<file path="src/rtl/uart_step_counter_if.sv">
// Bus bundle for uart_step_counter: step/clear/load controls in, count/tc out.
// wraps is present only when UART_STEP_COUNTER_WRAPS_EN is defined.
interface uart_step_counter_if #(
    parameter int unsigned WIDTH = 4
);
    logic             ena;
    logic             clr;
    logic             load;
    logic [WIDTH-1:0] load_val;
    logic             up;
    logic [WIDTH-1:0] count;
    logic             tc;
`ifdef UART_STEP_COUNTER_WRAPS_EN
    logic [7:0]       wraps;

    modport master (output ena, clr, load, load_val, up, input count, tc, wraps);
    modport slave  (input ena, clr, load, load_val, up, output count, tc, wraps);
`else
    modport master (output ena, clr, load, load_val, up, input count, tc);
    modport slave  (input ena, clr, load, load_val, up, output count, tc);
`endif
endinterface

</file>
<file path="src/rtl/uart_step_counter.sv">
// Edge-stepped modulo up/down counter (one UART frame per cycle) with terminal-count pulse.
// Optional wrap-event counter enabled by defining UART_STEP_COUNTER_WRAPS_EN.
module uart_step_counter #(
    parameter int unsigned WIDTH    = 4,
    parameter int unsigned MODULO   = 10,
    parameter int unsigned SATURATE = 0
) (
    input logic                  clk,
    input logic                  rst,
    uart_step_counter_if.slave   bus
);
    localparam logic [WIDTH-1:0] TERM_UP = WIDTH'(MODULO - 1);
    localparam logic [WIDTH:0]   MOD_EXT = (WIDTH + 1)'(MODULO);

    logic [WIDTH-1:0] r_count;
    logic             r_tc;
    logic             r_ena_q;

    logic             w_step;
    logic             w_at_term;
    logic [WIDTH-1:0] w_count_step;
    logic [WIDTH-1:0] w_load_clamped;

    assign w_step    = bus.ena & ~r_ena_q;
    assign w_at_term = bus.up ? (r_count == TERM_UP) : (r_count == '0);

    // Values above the last count state clamp to the terminal value
    assign w_load_clamped = ({1'b0, bus.load_val} >= MOD_EXT) ? TERM_UP : bus.load_val;

    // Next count for a step in the current direction
    always_comb begin
        w_count_step = r_count;
        if (w_at_term) begin
            if (SATURATE != 0) begin
                w_count_step = r_count;
            end else begin
                w_count_step = bus.up ? '0 : TERM_UP;
            end
        end else begin
            w_count_step = bus.up ? (r_count + WIDTH'(1)) : (r_count - WIDTH'(1));
        end
    end

    // ena_q resets high so a level already asserted at reset release is not a step
    always_ff @(posedge clk) begin
        if (rst) begin
            r_count <= '0;
            r_tc    <= 1'b0;
            r_ena_q <= 1'b1;
        end else begin
            r_ena_q <= bus.ena;
            if (bus.clr) begin
                r_count <= '0;
                r_tc    <= 1'b0;
            end else if (bus.load) begin
                r_count <= w_load_clamped;
                r_tc    <= 1'b0;
            end else if (w_step) begin
                r_count <= w_count_step;
                r_tc    <= w_at_term;
            end else begin
                r_tc    <= 1'b0;
            end
        end
    end

    assign bus.count = r_count;
    assign bus.tc    = r_tc;

`ifdef UART_STEP_COUNTER_WRAPS_EN
    logic [7:0] r_wraps;

    // Counts tc assertions, saturating at 255
    always_ff @(posedge clk) begin
        if (rst || bus.clr) begin
            r_wraps <= '0;
        end else if (!bus.load && w_step && w_at_term && (r_wraps != 8'hFF)) begin
            r_wraps <= r_wraps + 8'd1;
        end
    end

    assign bus.wraps = r_wraps;
`endif
endmodule

</file>
<file path="src/flat_wrapper.sv">
// flat-port wrapper written by rule: the top's interface ports become plain ports
module uart_step_counter_flat 
#(
    parameter int unsigned WIDTH    = 4,
    parameter int unsigned MODULO   = 10,
    parameter int unsigned SATURATE = 0
)
  (clk, rst, bus_ena, bus_clr, bus_load, bus_load_val, bus_up, bus_count, bus_tc);
  uart_step_counter_if #(.WIDTH(WIDTH)) bus_i ();
  input logic clk;
  input logic rst;
  input wire logic [$bits(bus_i.ena)-1:0] bus_ena;
  input wire logic [$bits(bus_i.clr)-1:0] bus_clr;
  input wire logic [$bits(bus_i.load)-1:0] bus_load;
  input wire logic [$bits(bus_i.load_val)-1:0] bus_load_val;
  input wire logic [$bits(bus_i.up)-1:0] bus_up;
  output wire logic [$bits(bus_i.count)-1:0] bus_count;
  output wire logic [$bits(bus_i.tc)-1:0] bus_tc;
  assign bus_i.ena = bus_ena;
  assign bus_i.clr = bus_clr;
  assign bus_i.load = bus_load;
  assign bus_i.load_val = bus_load_val;
  assign bus_i.up = bus_up;
  assign bus_count = bus_i.count;
  assign bus_tc = bus_i.tc;
  uart_step_counter #(.WIDTH(WIDTH), .MODULO(MODULO), .SATURATE(SATURATE)) u_core (.clk(clk), .rst(rst), .bus(bus_i));
endmodule
</file>
<file path="config.mk">
export PLATFORM = ihp-sg13g2
export DESIGN_NAME = uart_step_counter_flat
export DESIGN_NICKNAME = d
export VERILOG_FILES = /design/src/rtl/uart_step_counter_if.sv /design/src/rtl/uart_step_counter.sv /design/src/flat_wrapper.sv
export SDC_FILE = /design/constraint.sdc
export NUM_CORES = 1
export LEC_CHECK = 0
export BUFFER_PORTS_ARGS = -buffer_cell sg13g2_buf_2
export CORE_AREA = 18 18 81 84
export CTS_CLUSTER_DIAMETER = 60
export CTS_CLUSTER_SIZE = 6
export DETAILED_ROUTE_END_ITERATION = 8
export DIE_AREA = 0 0 99 102
export HOLD_SLACK_MARGIN = 0.05
export MAX_ROUTING_LAYER = Metal4
export PLACE_DENSITY_LB_ADDON = 0.25
export SYNTH_ARGS = -nofsm -noshare
export SYNTH_HDL_FRONTEND = slang
export SYNTH_SLANG_ARGS = --single-unit
</file>
<file path="constraint.sdc">
create_clock -name clk -period 0.95 [get_ports clk]
set_clock_uncertainty 0.05 [all_clocks]
set_input_delay 0.19 -clock clk [delete_from_list [all_inputs] [get_ports clk]]
set_output_delay 0.19 -clock clk [all_outputs]
set_load 0.05 [all_outputs]
</file>
==> results.txt, run 1 <==
----------------------------------------------------
[Timing]
  RSZ-0062 raised after global routing ... true
  Max Clk Rate ... 1.06 GHz
  Number of slew-limit violations in the final report ... 0
  Post-Route Setup TNS ... 0 ns
  Min Tclk post-route ... 0.944 ns
  Transition time of the tightest slew-check pin ... 0.130 ns
  Worst slew margin relative to its limit ... 94.8%
  Final Hold Fails ... 0
  Post-route clock period utilization ... 99.4%
  Finish-stage setup viols ... 0
  Number of max-fanout violations in the final report ... 0
  Final Hold Slack ... 0.163 ns

[Floorplanning]
  Chip width ... 99 um
  Initial core utilization ... 18.4%
  Io pins ... 15
  Die outline height ... 102 um
  Row count ... 17
  Area of the core region ... 0.00401 sq mm
  Die outline area ... 0.0101 sq mm
  Well-tap cell count ... 0

[Finish]
  Relative area change from synthesis to final layout ... 41.3%
  Antenna Diode Count ... 0
  Number of nets at the end of the flow ... 93
  Sequential cell area ... 299 sq um
  Post-route cell area ... 0.00104 sq mm
  Area used by multi-input combinational logic ... 430 sq um
  Most common cell after layout, fill and taps aside ... buf_2
  Top library cells by usage in the layout, fill and taps aside ... buf_2 (19), buf_1 (8), nor2_1 (6), tiehi (6), a221oi_1 (5)
  Layout filler cell count ... 295
  Fraction of final layout cells with drive strength greater than 1 ... 34.1%
  Final Non-Filler Cells ... 82

[Synthesis]
  Synth cell types ... 21
  Cell Area, Synth ... 738 sq um
  Number of warnings reported in the yosys synthesis log ... 1
  Cells after synthesis ... 49
  Post-synthesis sequential area ratio ... 39.8%
  Avg Synthesized Cell Area ... 15.1 sq um
  Number of storage elements in the synthesis netlist ... 6

[Pwr]
  Sequential fraction of design power ... 59.8%
  Fraction of power consumed by combinational cells ... 16.5%
  Peak supply drop ... 2.24 mV
  Overall power consumption ... 0.597 mW
  Reported net switching power ... 0.127 mW
  Static leakage ... 187 nW
  Cell Pwr Density ... 573 mW/mm^2
  Design internal power ... 0.470 mW
  Proportion of power drawn by the clock network ... 23.7%
  Sw frac ... 21.3%

[Routing]
  Amount of wire on Metal3 after detailed routing ... 889 um
  DRC Markers ... 0
  Wire length the detailed router placed on Metal2 ... 846 um
  Via/cell ratio ... 5.83
  Iteration-0 DRC Markers ... 47
  DR WL/cell ... 21.9 um
  Number of detailed-route iterations in the first pass ... 4
  Total number of vias ... 478
  Metal4 WL post-DR ... 62 um
  Final antenna-violating net count ... 0
  Total wirelength of the detailed-routed design ... 1.80 mm

[Critical path]
  Cell seen most often among critical-path stages ... a221oi_1
  Slowest stage cell, crit path ... dfrbpq_2
  Worst path top cell family by delay ... compound AO/OA/AOI/OAI gates
  Highest net fanout along the worst path ... 5
  Setup crit end kind ... register
  Worst flop-to-flop path startpoint ... u_core.bus.count[0]$_SDFFE_PP0P_
  CP max stage delay ... 0.22 ns
  Count of buffer and inverter cells on the critical path ... 1
  Start point of the critical path ... u_core.bus.count[0]$_SDFFE_PP0P_
  Critical Path, Cell by Cell ... xnor2_1, buf_1, a22oi_1, a221oi_1, a221oi_1
  Critical path data arrival time ... 0.92 ns
  Kind of start point of the critical path ... register
  Required @ worst endpoint ... 0.92 ns
  Critical path start-end classification ... register to register

[GRT]
  Total grt overflow ... 0
  Maximum number of pins on one net before global-route repair ... 9
  Wire length of the first global-routing pass ... 2.89 mm
  Overall Global Routing Usage ... 3.83%
  Vias in the first global route ... 506
  Number of antenna violations at the first check in global routing ... 0

[Clock network]
  Post-CTS clock slew at the launch and capture registers of the worst setup and hold paths ... 0.05 ns
  Hold-fix buffers at CTS ... 0
  Root cell of the clock tree ... buf_2
  Number of CTS-inserted buffers ... 3
  Maximum buffer depth of the clock tree ... 2
  Number of clock sinks ... 6
  Count of H-tree levels built during CTS ... 1
  Insertion delay of the later-clocked pin in the worst-skew pair ... 0.15 ns
  TritonCTS clock tree ... done

[Min path]
  Path category of the worst min-delay check ... input port to register
  Worst min-delay path startpoint ... rst

[Placement]
  Placed cell count ... 73
  Sum of net half-perimeters after detailed placement ... 1.29 mm
  I/O Buffers ... 14
  Last weighted congestion value of the routability-driven placer ... 0.631
  Cell Area, Placed ... 945 sq um

[Run]
  Number of maximum-capacitance constraint violations ... 0

[Outcome]
  Outcome ... complete, no violations

----------------------------------------------------
-- state kept, by name, summed over array words and instances (netlist names) --
name	flops
u_core.r_ena_q	1
u_core.bus.count	4
u_core.bus.tc	1
-- final cells by class --
| class | instances | share of cell area (%) |
|---|---|---|
| Clock buffer | 4 | 3.30 |
| Multi-Input combinational cell | 39 | 41.2 |
| Inverter | 3 | 1.57 |
| Timing Repair Buffer | 24 | 21.0 |
| Sequential cell | 6 | 28.7 |
| Tie cell | 6 | 4.17 |
-- power by group through the flow --
stage / sequential (mW) / combinational [mW] / clock (mW)
floorplan: 0.373 / 0.0386 / 0
global placement: 0.362 / 0.0848 / 0
detailed placement: 0.362 / 0.0849 / 0
CTS: 0.356 / 0.0902 / 0.150
global route: 0.357 / 0.109 / 0.166
finish: 0.357 / 0.0986 / 0.142
-- path summary, 6_finish.rpt --
check | slack, ns | cells after the start | end
hold / removal | 0.16 | 2 | u_core.r_ena_q$_SDFF_PP1_
setup reg to reg | 0.006 | 5 | u_core.bus.count[3]$_SDFFE_PP0P_
setup / recovery | 0.006 | 5 | u_core.bus.count[3]$_SDFFE_PP0P_
hold reg to reg | 0.34 | 2 | u_core.bus.tc$_SDFF_PP0_
-- cell usage after synthesis --
| master | instances | area (sq um) |
|---|---|---|
| nand2b_2 | 1 | 14.5 |
| nand2b_1 | 2 | 18.1 |
| or3_2 | 1 | 14.5 |
| inv_1 | 3 | 16.3 |
| or3_1 | 1 | 12.7 |
| mux2_2 | 1 | 20.0 |
| nor3_1 | 3 | 27.2 |
| a221oi_1 | 5 | 72.6 |
| a21oi_1 | 4 | 36.3 |
| o21ai_1 | 2 | 18.1 |
| nor2b_1 | 1 | 9.07 |
| tiehi | 1 | 7.26 |
| a22oi_1 | 2 | 21.7 |
| xor2_1 | 2 | 29.0 |
| nor4_1 | 1 | 10.9 |
| and3_1 | 1 | 12.7 |
| and2_1 | 2 | 18.1 |
| dfrbpq_1 | 6 | 294 |
| nor2_1 | 6 | 43.5 |
| xnor2_1 | 1 | 14.5 |
| or2_1 | 3 | 27.2 |
-- what timing repair did --
action / CTS / global route
pin swaps: 1 / 2
resized for setup: 0 / 6
setup endpoints to repair: 1 / 3
setup buffers: 3 / 2
-- kinds of logic after synthesis --
| kind of cell | share of synthesized area [%] |
|---|---|
| DFF | 39.8 |
| buffers and inverters | 2.21 |
| xor gates and xnor gates | 5.90 |
| and+or+nand+nor | 28.3 |
| other | 0.983 |
| muxes | 2.70 |
| AOI/OAI and AO/OA | 20.1 |
-- metal layers --
layer | global-route usage, % | up-vias | share of wire [%]
Metal5 | - | - | 0
Metal3 | 4.87 | 20 | 49
Metal2 | 6.30 | 213 | 47
Metal4 | 0.0470 | 0 | 3.4
Metal1 | - | 245 | -
-- per-stage QoR --
| stage | setup WS [ns] | utilization, % |
|---|---|---|
| final | 0.00565 | 26.0 |
| after global routing | -0.0690 | 26.0 |
| after CTS | 0.0253 | 25.0 |
| after detailed placement | -0.0229 | 23.6 |
| after global placement | -0.00472 | 23.6 |
| after floorplan | 0.00733 | - |
Note: power is estimated with default switching activity, not from simulation.
==> inputs of run 2 (changes only) <==
--- a/config.mk
+++ b/config.mk
@@ -5,7 +5,7 @@
 export SDC_FILE = /design/constraint.sdc
 export NUM_CORES = 1
 export LEC_CHECK = 0
-export BUFFER_PORTS_ARGS = -buffer_cell sg13g2_buf_2
+export BUFFER_PORTS_ARGS = -buffer_cell sg13g2_buf_4
 export CORE_AREA = 18 18 81 84
 export CTS_CLUSTER_DIAMETER = 60
 export CTS_CLUSTER_SIZE = 6
==> run 2 against run 1 <==
Compared with the run above:
- flip-flop and latch count unchanged
- sequential power about the same
- design area up 3.5%
- combinational power about the same
- total power up 0.79%
- die area unchanged
- hold slack better by 0.0094 ns
- global-route usage down 0.13 points
- register-to-register slack better by 0.03 ns
- highest routed layer unchanged
- critical path type unchanged
==> results.txt, run 2 (synthesized netlist as in run 1, its figures left out) <==
----------------------------------------------------
[Outcome]
  Outcome ... complete, no violations

[Clock network]
  Number of clock sinks ... 6 (unchanged)
  Maximum buffer depth of the clock tree ... 2 (unchanged)
  Insertion delay of the later-clocked pin in the worst-skew pair ... 0.15 ns (about the same)
  TritonCTS clock tree ... done
  Root cell of the clock tree ... buf_2
  Hold-fix buffers at CTS ... 0 (unchanged)
  Count of H-tree levels built during CTS ... 1 (unchanged)
  Number of CTS-inserted buffers ... 3 (unchanged)
  Post-CTS clock slew at the launch and capture registers of the worst setup and hold paths ... 0.04 ns (about the same)

[Placement]
  Post-Place Worst Slack ... 0.0000659 ns (+0.0230 ns)
  Sum of net half-perimeters after detailed placement ... 1.37 mm (+6.0%)
  Placed cell count ... 74 (+1.4%)
  I/O Buffers ... 14 (unchanged)
  Last weighted congestion value of the routability-driven placer ... 0.634 (+0.51%)

[Routing]
  Final antenna-violating net count ... 0 (unchanged)
  Number of detailed-route iterations in the first pass ... 2 (-2)
  DRC Markers ... 0 (unchanged)
  DR WL/cell ... 22.4 um (+2.1%)
  Total wirelength of the detailed-routed design ... 1.77 mm (-1.6%)
  Via/cell ratio ... 5.76 (-1.2%)
  Iteration-0 DRC Markers ... 87 (+85%)
  Total number of vias ... 455 (-4.8%)

[Finish]
  Most common cell after layout, fill and taps aside ... buf_4
  Utilization of the core after routing ... 26.9% (+0.91 points)
  Fraction of final layout cells with drive strength greater than 1 ... 32.9% (-1.2 points)
  Layout filler cell count ... 283 (-4.1%)
  Area used by multi-input combinational logic ... 430 sq um (unchanged)
  Antenna Diode Count ... 0 (unchanged)
  Sequential cell area ... 299 sq um (unchanged)
  Top library cells by usage in the layout, fill and taps aside ... buf_4 (14), buf_1 (7), nor2_1 (6), tiehi (6), a221oi_1 (5)
  Relative area change from synthesis to final layout ... 46.2%
  Max FFs per register ... 4 (unchanged)
  Number of nets at the end of the flow ... 90 (-3.2%)
  Final Non-Filler Cells ... 79 (-3.7%)

[Pwr]
  Sequential fraction of design power ... 59.4% (-0.4 points)
  Overall power consumption ... 0.602 mW (+0.79%)
  Fraction of power consumed by combinational cells ... 16.8% (+0.3 points)
  Design internal power ... 0.474 mW (+1.0%)
  Static leakage ... 187 nW (about the same)
  Peak supply drop ... 2.25 mV (+0.48%)
  Proportion of power drawn by the clock network ... 23.9% (+0.2 points)
  Reported net switching power ... 0.127 mW (about the same)
  Cell Pwr Density ... 558 mW/mm^2 (-2.6%)
  Sw frac ... 21.2% (-0.18 points)

[Critical path]
  Required @ worst endpoint ... 0.92 ns (about the same)
  Critical path start-end classification ... register to register
  Kind of start point of the critical path ... register
  Setup crit end kind ... register
  Reg2Reg Depth ... 5 (unchanged)
  Critical path data arrival time ... 0.88 ns (-0.04 ns)
  Highest net fanout along the worst path ... 6 (+1)

[Timing]
  Worst setup margin ... 0.0396 ns (+0.0339 ns)
  Transition time of the tightest slew-check pin ... 0.122 ns (-0.00771 ns)
  Finish-stage setup viols ... 0 (unchanged)
  Worst slew margin relative to its limit ... 95.1% (+0.31 points)
  Max Clk Rate ... 1.10 GHz (+3.7%)
  Number of slew-limit violations in the final report ... 0 (unchanged)
  Final Hold Fails ... 0 (unchanged)
  Post-route clock period utilization ... 95.8% (-3.6 points)
  Number of max-fanout violations in the final report ... 0 (unchanged)
  Min Tclk post-route ... 0.910 ns (-0.0339 ns)
  RSZ-0062 raised after global routing ... true
  Post-Route Setup TNS ... 0 ns (unchanged)

[GRT]
  Maximum number of pins on one net before global-route repair ... 9 (unchanged)
  Total grt overflow ... 0 (unchanged)
  Overall Global Routing Usage ... 3.70% (-0.13 points)
  Vias in the first global route ... 455 (-10%)
  Number of antenna violations at the first check in global routing ... 0 (unchanged)
  Wire length of the first global-routing pass ... 2.78 mm (-4.0%)

[Floorplanning]
  Area of the core region ... 0.00401 sq mm (unchanged)
  Io pins ... 15 (unchanged)
  Chip width ... 99 um (unchanged)
  Initial core utilization ... 18.4% (unchanged)
  Row count ... 17 (unchanged)
  Die outline height ... 102 um (unchanged)
  Well-tap cell count ... 0 (unchanged)
  Die outline area ... 0.0101 sq mm (unchanged)

[Min path]
  Path category of the worst min-delay check ... input port to register
  Depth of the worst hold-timing path ... 2 (unchanged)

[Run]
  Number of maximum-capacitance constraint violations ... 0 (unchanged)

----------------------------------------------------
-- run 2: cell count changes in the layout (fill, tap and decap cells not counted), sizes merged --
cell	previous run	this run
buf	28	25
-- run 2: through the flow --
| step | cell area, sq um | hold WS, ns |
|---|---|---|
| 5_1_grt | 1080 | 0.162 |
| 3_5_place_dp | 1030 | 0.324 |
| 6_report | 1080 | 0.172 |
| 3_3_place_gp | 1030 | 0.327 |
| 4_1_cts | 1060 | 0.170 |
| 2_1_floorplan | 780 | 0.224 |
-- run 2: worst max-delay path, cell delays in order (launching register included) --
cell and delay, ns:
dfrbpq_2 0.22, buf_1 0.09, xor2_1 0.10, nor2_1 0.05
or3_1 0.14, a221oi_1 0.12
-- run 2: area by class of cell --
type | instances | share of cell area [%]
multi-input cells | 39 | 39.8
inverters | 3 | 1.51
tie cells | 6 | 4.03
flip-flops and latches | 6 | 27.7
repair buffers | 21 | 23.7
clock buffers | 4 | 3.19
-- run 2: worst paths after layout --
| path | from | slack, ns | endpoint |
|---|---|---|---|
| max reg2reg | u_core.bus.count[0]$_SDFFE_PP0P_ | 0.04 | u_core.bus.count[1]$_SDFFE_PP0P_ |
| min | bus_ena | 0.17 | u_core.r_ena_q$_SDFF_PP1_ |
| min reg2reg | u_core.bus.count[3]$_SDFFE_PP0P_ | 0.34 | u_core.bus.tc$_SDFF_PP0_ |
| max | u_core.bus.count[0]$_SDFFE_PP0P_ | 0.04 | u_core.bus.count[1]$_SDFFE_PP0P_ |
-- run 2: power groups by stage --
stage / clock network (mW) / logic [mW] / registers (mW)
final: 0.144 / 0.101 / 0.357
after global routing: 0.165 / 0.111 / 0.358
after floorplan: 0 / 0.0386 / 0.373
after global placement: 0 / 0.0977 / 0.362
after CTS: 0.150 / 0.0983 / 0.357
after detailed placement: 0 / 0.0979 / 0.362
-- run 2: what timing repair did --
item,4_1_cts,5_1_grt
endpoints found under the setup margin,0,3
setup buffers,0,1
resized for setup,0,3
-- run 2: routing by layer --
layer	up-vias	routed length [um]	track usage, %
Metal1	237	-	-
Metal2	202	854	5.97
Metal3	16	835	4.57
Metal4	0	81	0.329
Metal5	-	0	-
==> inputs of run 3 (changes only) <==
--- a/config.mk
+++ b/config.mk
@@ -14,6 +14,8 @@
 export HOLD_SLACK_MARGIN = 0.05
 export MAX_ROUTING_LAYER = Metal4
 export PLACE_DENSITY_LB_ADDON = 0.25
+export SETUP_SLACK_MARGIN = 0.05
+export SLEW_MARGIN = 30
 export SYNTH_ARGS = -nofsm -noshare
 export SYNTH_HDL_FRONTEND = slang
 export SYNTH_SLANG_ARGS = --single-unit
==> run 3 against run 2 <==
Compared with the run above:
- flip-flop and latch count did not move
- critical path depth fell by 1
- routed wire length fell by 8.7%
- critical endpoint unchanged
- highest routed layer is now Metal3
==> results.txt, run 3 (synthesized netlist as in run 1, its figures left out) <==
----------------------------------------------------
[Outcome]
  Outcome ... complete, no violations

[Clock network]
  Number of CTS-inserted buffers ... 3 (unchanged)
  Maximum buffer depth of the clock tree ... 2 (unchanged)
  Post-CTS clock slew at the launch and capture registers of the worst setup and hold paths ... 0.04 ns (about the same)
  Root cell of the clock tree ... buf_2
  TritonCTS clock tree ... done
  Number of clock sinks ... 6 (unchanged)
  Insertion delay of the later-clocked pin in the worst-skew pair ... 0.14 ns (about the same)
  Count of H-tree levels built during CTS ... 1 (unchanged)

[Critical path]
  Highest net fanout along the worst path ... 6 (unchanged)
  Setup crit end kind ... register
  Kind of start point of the critical path ... register
  Count of buffer and inverter cells on the critical path ... 0 (-1)
  Required @ worst endpoint ... 0.91 ns (about the same)
  Worst path top cell family by delay ... flip-flops
  Critical path start-end classification ... register to register
  Critical Path, Cell by Cell ... xnor2_1, nand2b_1, or3_1, a221oi_1
  Slowest stage cell, crit path ... dfrbpq_2
  Critical path data arrival time ... 0.84 ns (-0.04 ns)
  CP max stage delay ... 0.23 ns (about the same)
  Worst reg-to-reg setup slack ... 0.07 ns (+0.03 ns)

[Routing]
  Iteration-0 DRC Markers ... 37 (-57%)
  Via/cell ratio ... 5.25 (-8.8%)
  Number of detailed-route iterations in the first pass ... 4 (+2)
  Total wirelength of the detailed-routed design ... 1.62 mm (-8.7%)
  DR WL/cell ... 21.3 um (-5.1%)
  Final antenna-violating net count ... 0 (unchanged)
  DRC Markers ... 0 (unchanged)
  Total number of vias ... 399 (-12%)

[GRT]
  Total grt overflow ... 0 (unchanged)
  Wire length of the first global-routing pass ... 2.71 mm (-2.6%)
  Number of antenna violations at the first check in global routing ... 0 (unchanged)
  Vias in the first global route ... 439 (-3.5%)
  Maximum number of pins on one net before global-route repair ... 9 (unchanged)
  Overall Global Routing Usage ... 3.57% (-0.13 points)

[Finish]
  Utilization of the core after routing ... 26.5% (-0.45 points)
  Area used by multi-input combinational logic ... 430 sq um (unchanged)
  Relative area change from synthesis to final layout ... 43.7%
  Number of nets at the end of the flow ... 88 (-2.2%)
  Layout filler cell count ... 289 (+2.1%)
  Top library cells by usage in the layout, fill and taps aside ... buf_4 (14), nor2_1 (6), tiehi (6)
  Sequential cell area ... 301 sq um (+0.61%)
  Final Non-Filler Cells ... 76 (-3.8%)
  Antenna Diode Count ... 0 (unchanged)
  Fraction of final layout cells with drive strength greater than 1 ... 36.8% (+3.9 points)
  Most common cell after layout, fill and taps aside ... buf_4
  Max FFs per register ... 4 (unchanged)

[Min path]
  Path category of the worst min-delay check ... input port to register

[Floorplanning]
  Area of the core region ... 0.00401 sq mm (unchanged)
  Chip width ... 99 um (unchanged)
  Initial core utilization ... 18.4% (unchanged)
  Io pins ... 15 (unchanged)
  Row count ... 17 (unchanged)
  Well-tap cell count ... 0 (unchanged)
  Die outline area ... 0.0101 sq mm (unchanged)
  Die outline height ... 102 um (unchanged)

[Placement]
  Last weighted congestion value of the routability-driven placer ... 0.641 (+1.1%)
  I/O Buffers ... 14 (unchanged)
  Sum of net half-perimeters after detailed placement ... 1.28 mm (-6.4%)
  Placed cell count ... 70 (-5.4%)

[Timing]
  Transition time of the tightest slew-check pin ... 0.123 ns (+0.000988 ns)
  Final Hold Slack ... 0.176 ns (+0.00350 ns)
  Min Tclk post-route ... 0.878 ns (-0.0322 ns)
  Number of max-fanout violations in the final report ... 0 (unchanged)
  Final Hold Fails ... 0 (unchanged)
  Worst slew margin relative to its limit ... 95.1% (about the same)
  Post-route clock period utilization ... 92.4% (-3.4 points)
  RSZ-0062 raised after global routing ... true
  Max Clk Rate ... 1.14 GHz (+3.7%)
  Finish-stage setup viols ... 0 (unchanged)
  Number of slew-limit violations in the final report ... 0 (unchanged)

[Run]
  Number of maximum-capacitance constraint violations ... 0 (unchanged)

[Pwr]
  Peak supply drop ... 16.4 mV (+630%)
  Overall power consumption ... 0.581 mW (-3.5%)
  Static leakage ... 188 nW (+0.97%)
  Cell Pwr Density ... 547 mW/mm^2 (-1.8%)

----------------------------------------------------
## run 3: cell count changes in the layout (fill, tap and decap cells not counted)
cell,change
buf_2,+1
dfrbpq_1,-1
buf_1,-4
dfrbpq_2,+1
## run 3: path summary, 6_finish.rpt
path	startpoint	end	cells past startpoint
max	u_core.bus.count[0]$_SDFFE_PP0P_	u_core.bus.count[1]$_SDFFE_PP0P_	4
max reg2reg	u_core.bus.count[0]$_SDFFE_PP0P_	u_core.bus.count[1]$_SDFFE_PP0P_	4
min	bus_ena	u_core.r_ena_q$_SDFF_PP1_	2
min reg2reg	u_core.bus.count[3]$_SDFFE_PP0P_	u_core.bus.tc$_SDFF_PP0_	2
## run 3: final cells by class
cell class | count | share of cell area, %
multi-input cells | 39 | 40.5
flip-flops and latches | 6 | 28.4
repair buffers | 19 | 22.9
tie cells | 6 | 4.10
clock buffers | 3 | 2.56
inverters | 3 | 1.54
## run 3: per-layer routing
layer / part of all wire [%] / track usage (%) / wire, um / vias up
Metal1: - / - / - / 231
Metal2: 47 / 5.27 / 762 / 168
Metal3: 53 / 5.05 / 854 / 0
Metal4: 0 / 0 / 0 / 0
Metal5: 0 / - / 0 / -
## run 3: timing repair
item                                   4_1_cts  5_1_grt
gates resized for setup                      1        2
endpoints found under the hold margin        0        0
hold buffers                                 0        0
setup endpoints to repair                    2        4
pin swaps                                    1        3
setup buffers                                1        2
## run 3: metrics by stage
step	setup WS [ns]	TNS, ns	cell area, sq um
6_report	0.0717	0	1060
5_1_grt	-0.0169	-0.0387	1060
4_1_cts	0.0576	0	1040
3_5_place_dp	0.0239	0	1000
3_3_place_gp	0.0156	0	1000
2_1_floorplan	0.0259	0	784
## run 3: power breakdown
part | switching [mW] | internal (mW) | total (mW)
clock network | 0.0620 | 0.0621 | 0.124
registers | 0.00743 | 0.351 | 0.358
logic | 0.0487 | 0.0497 | 0.0984
total | 0.118 | 0.463 | 0.581
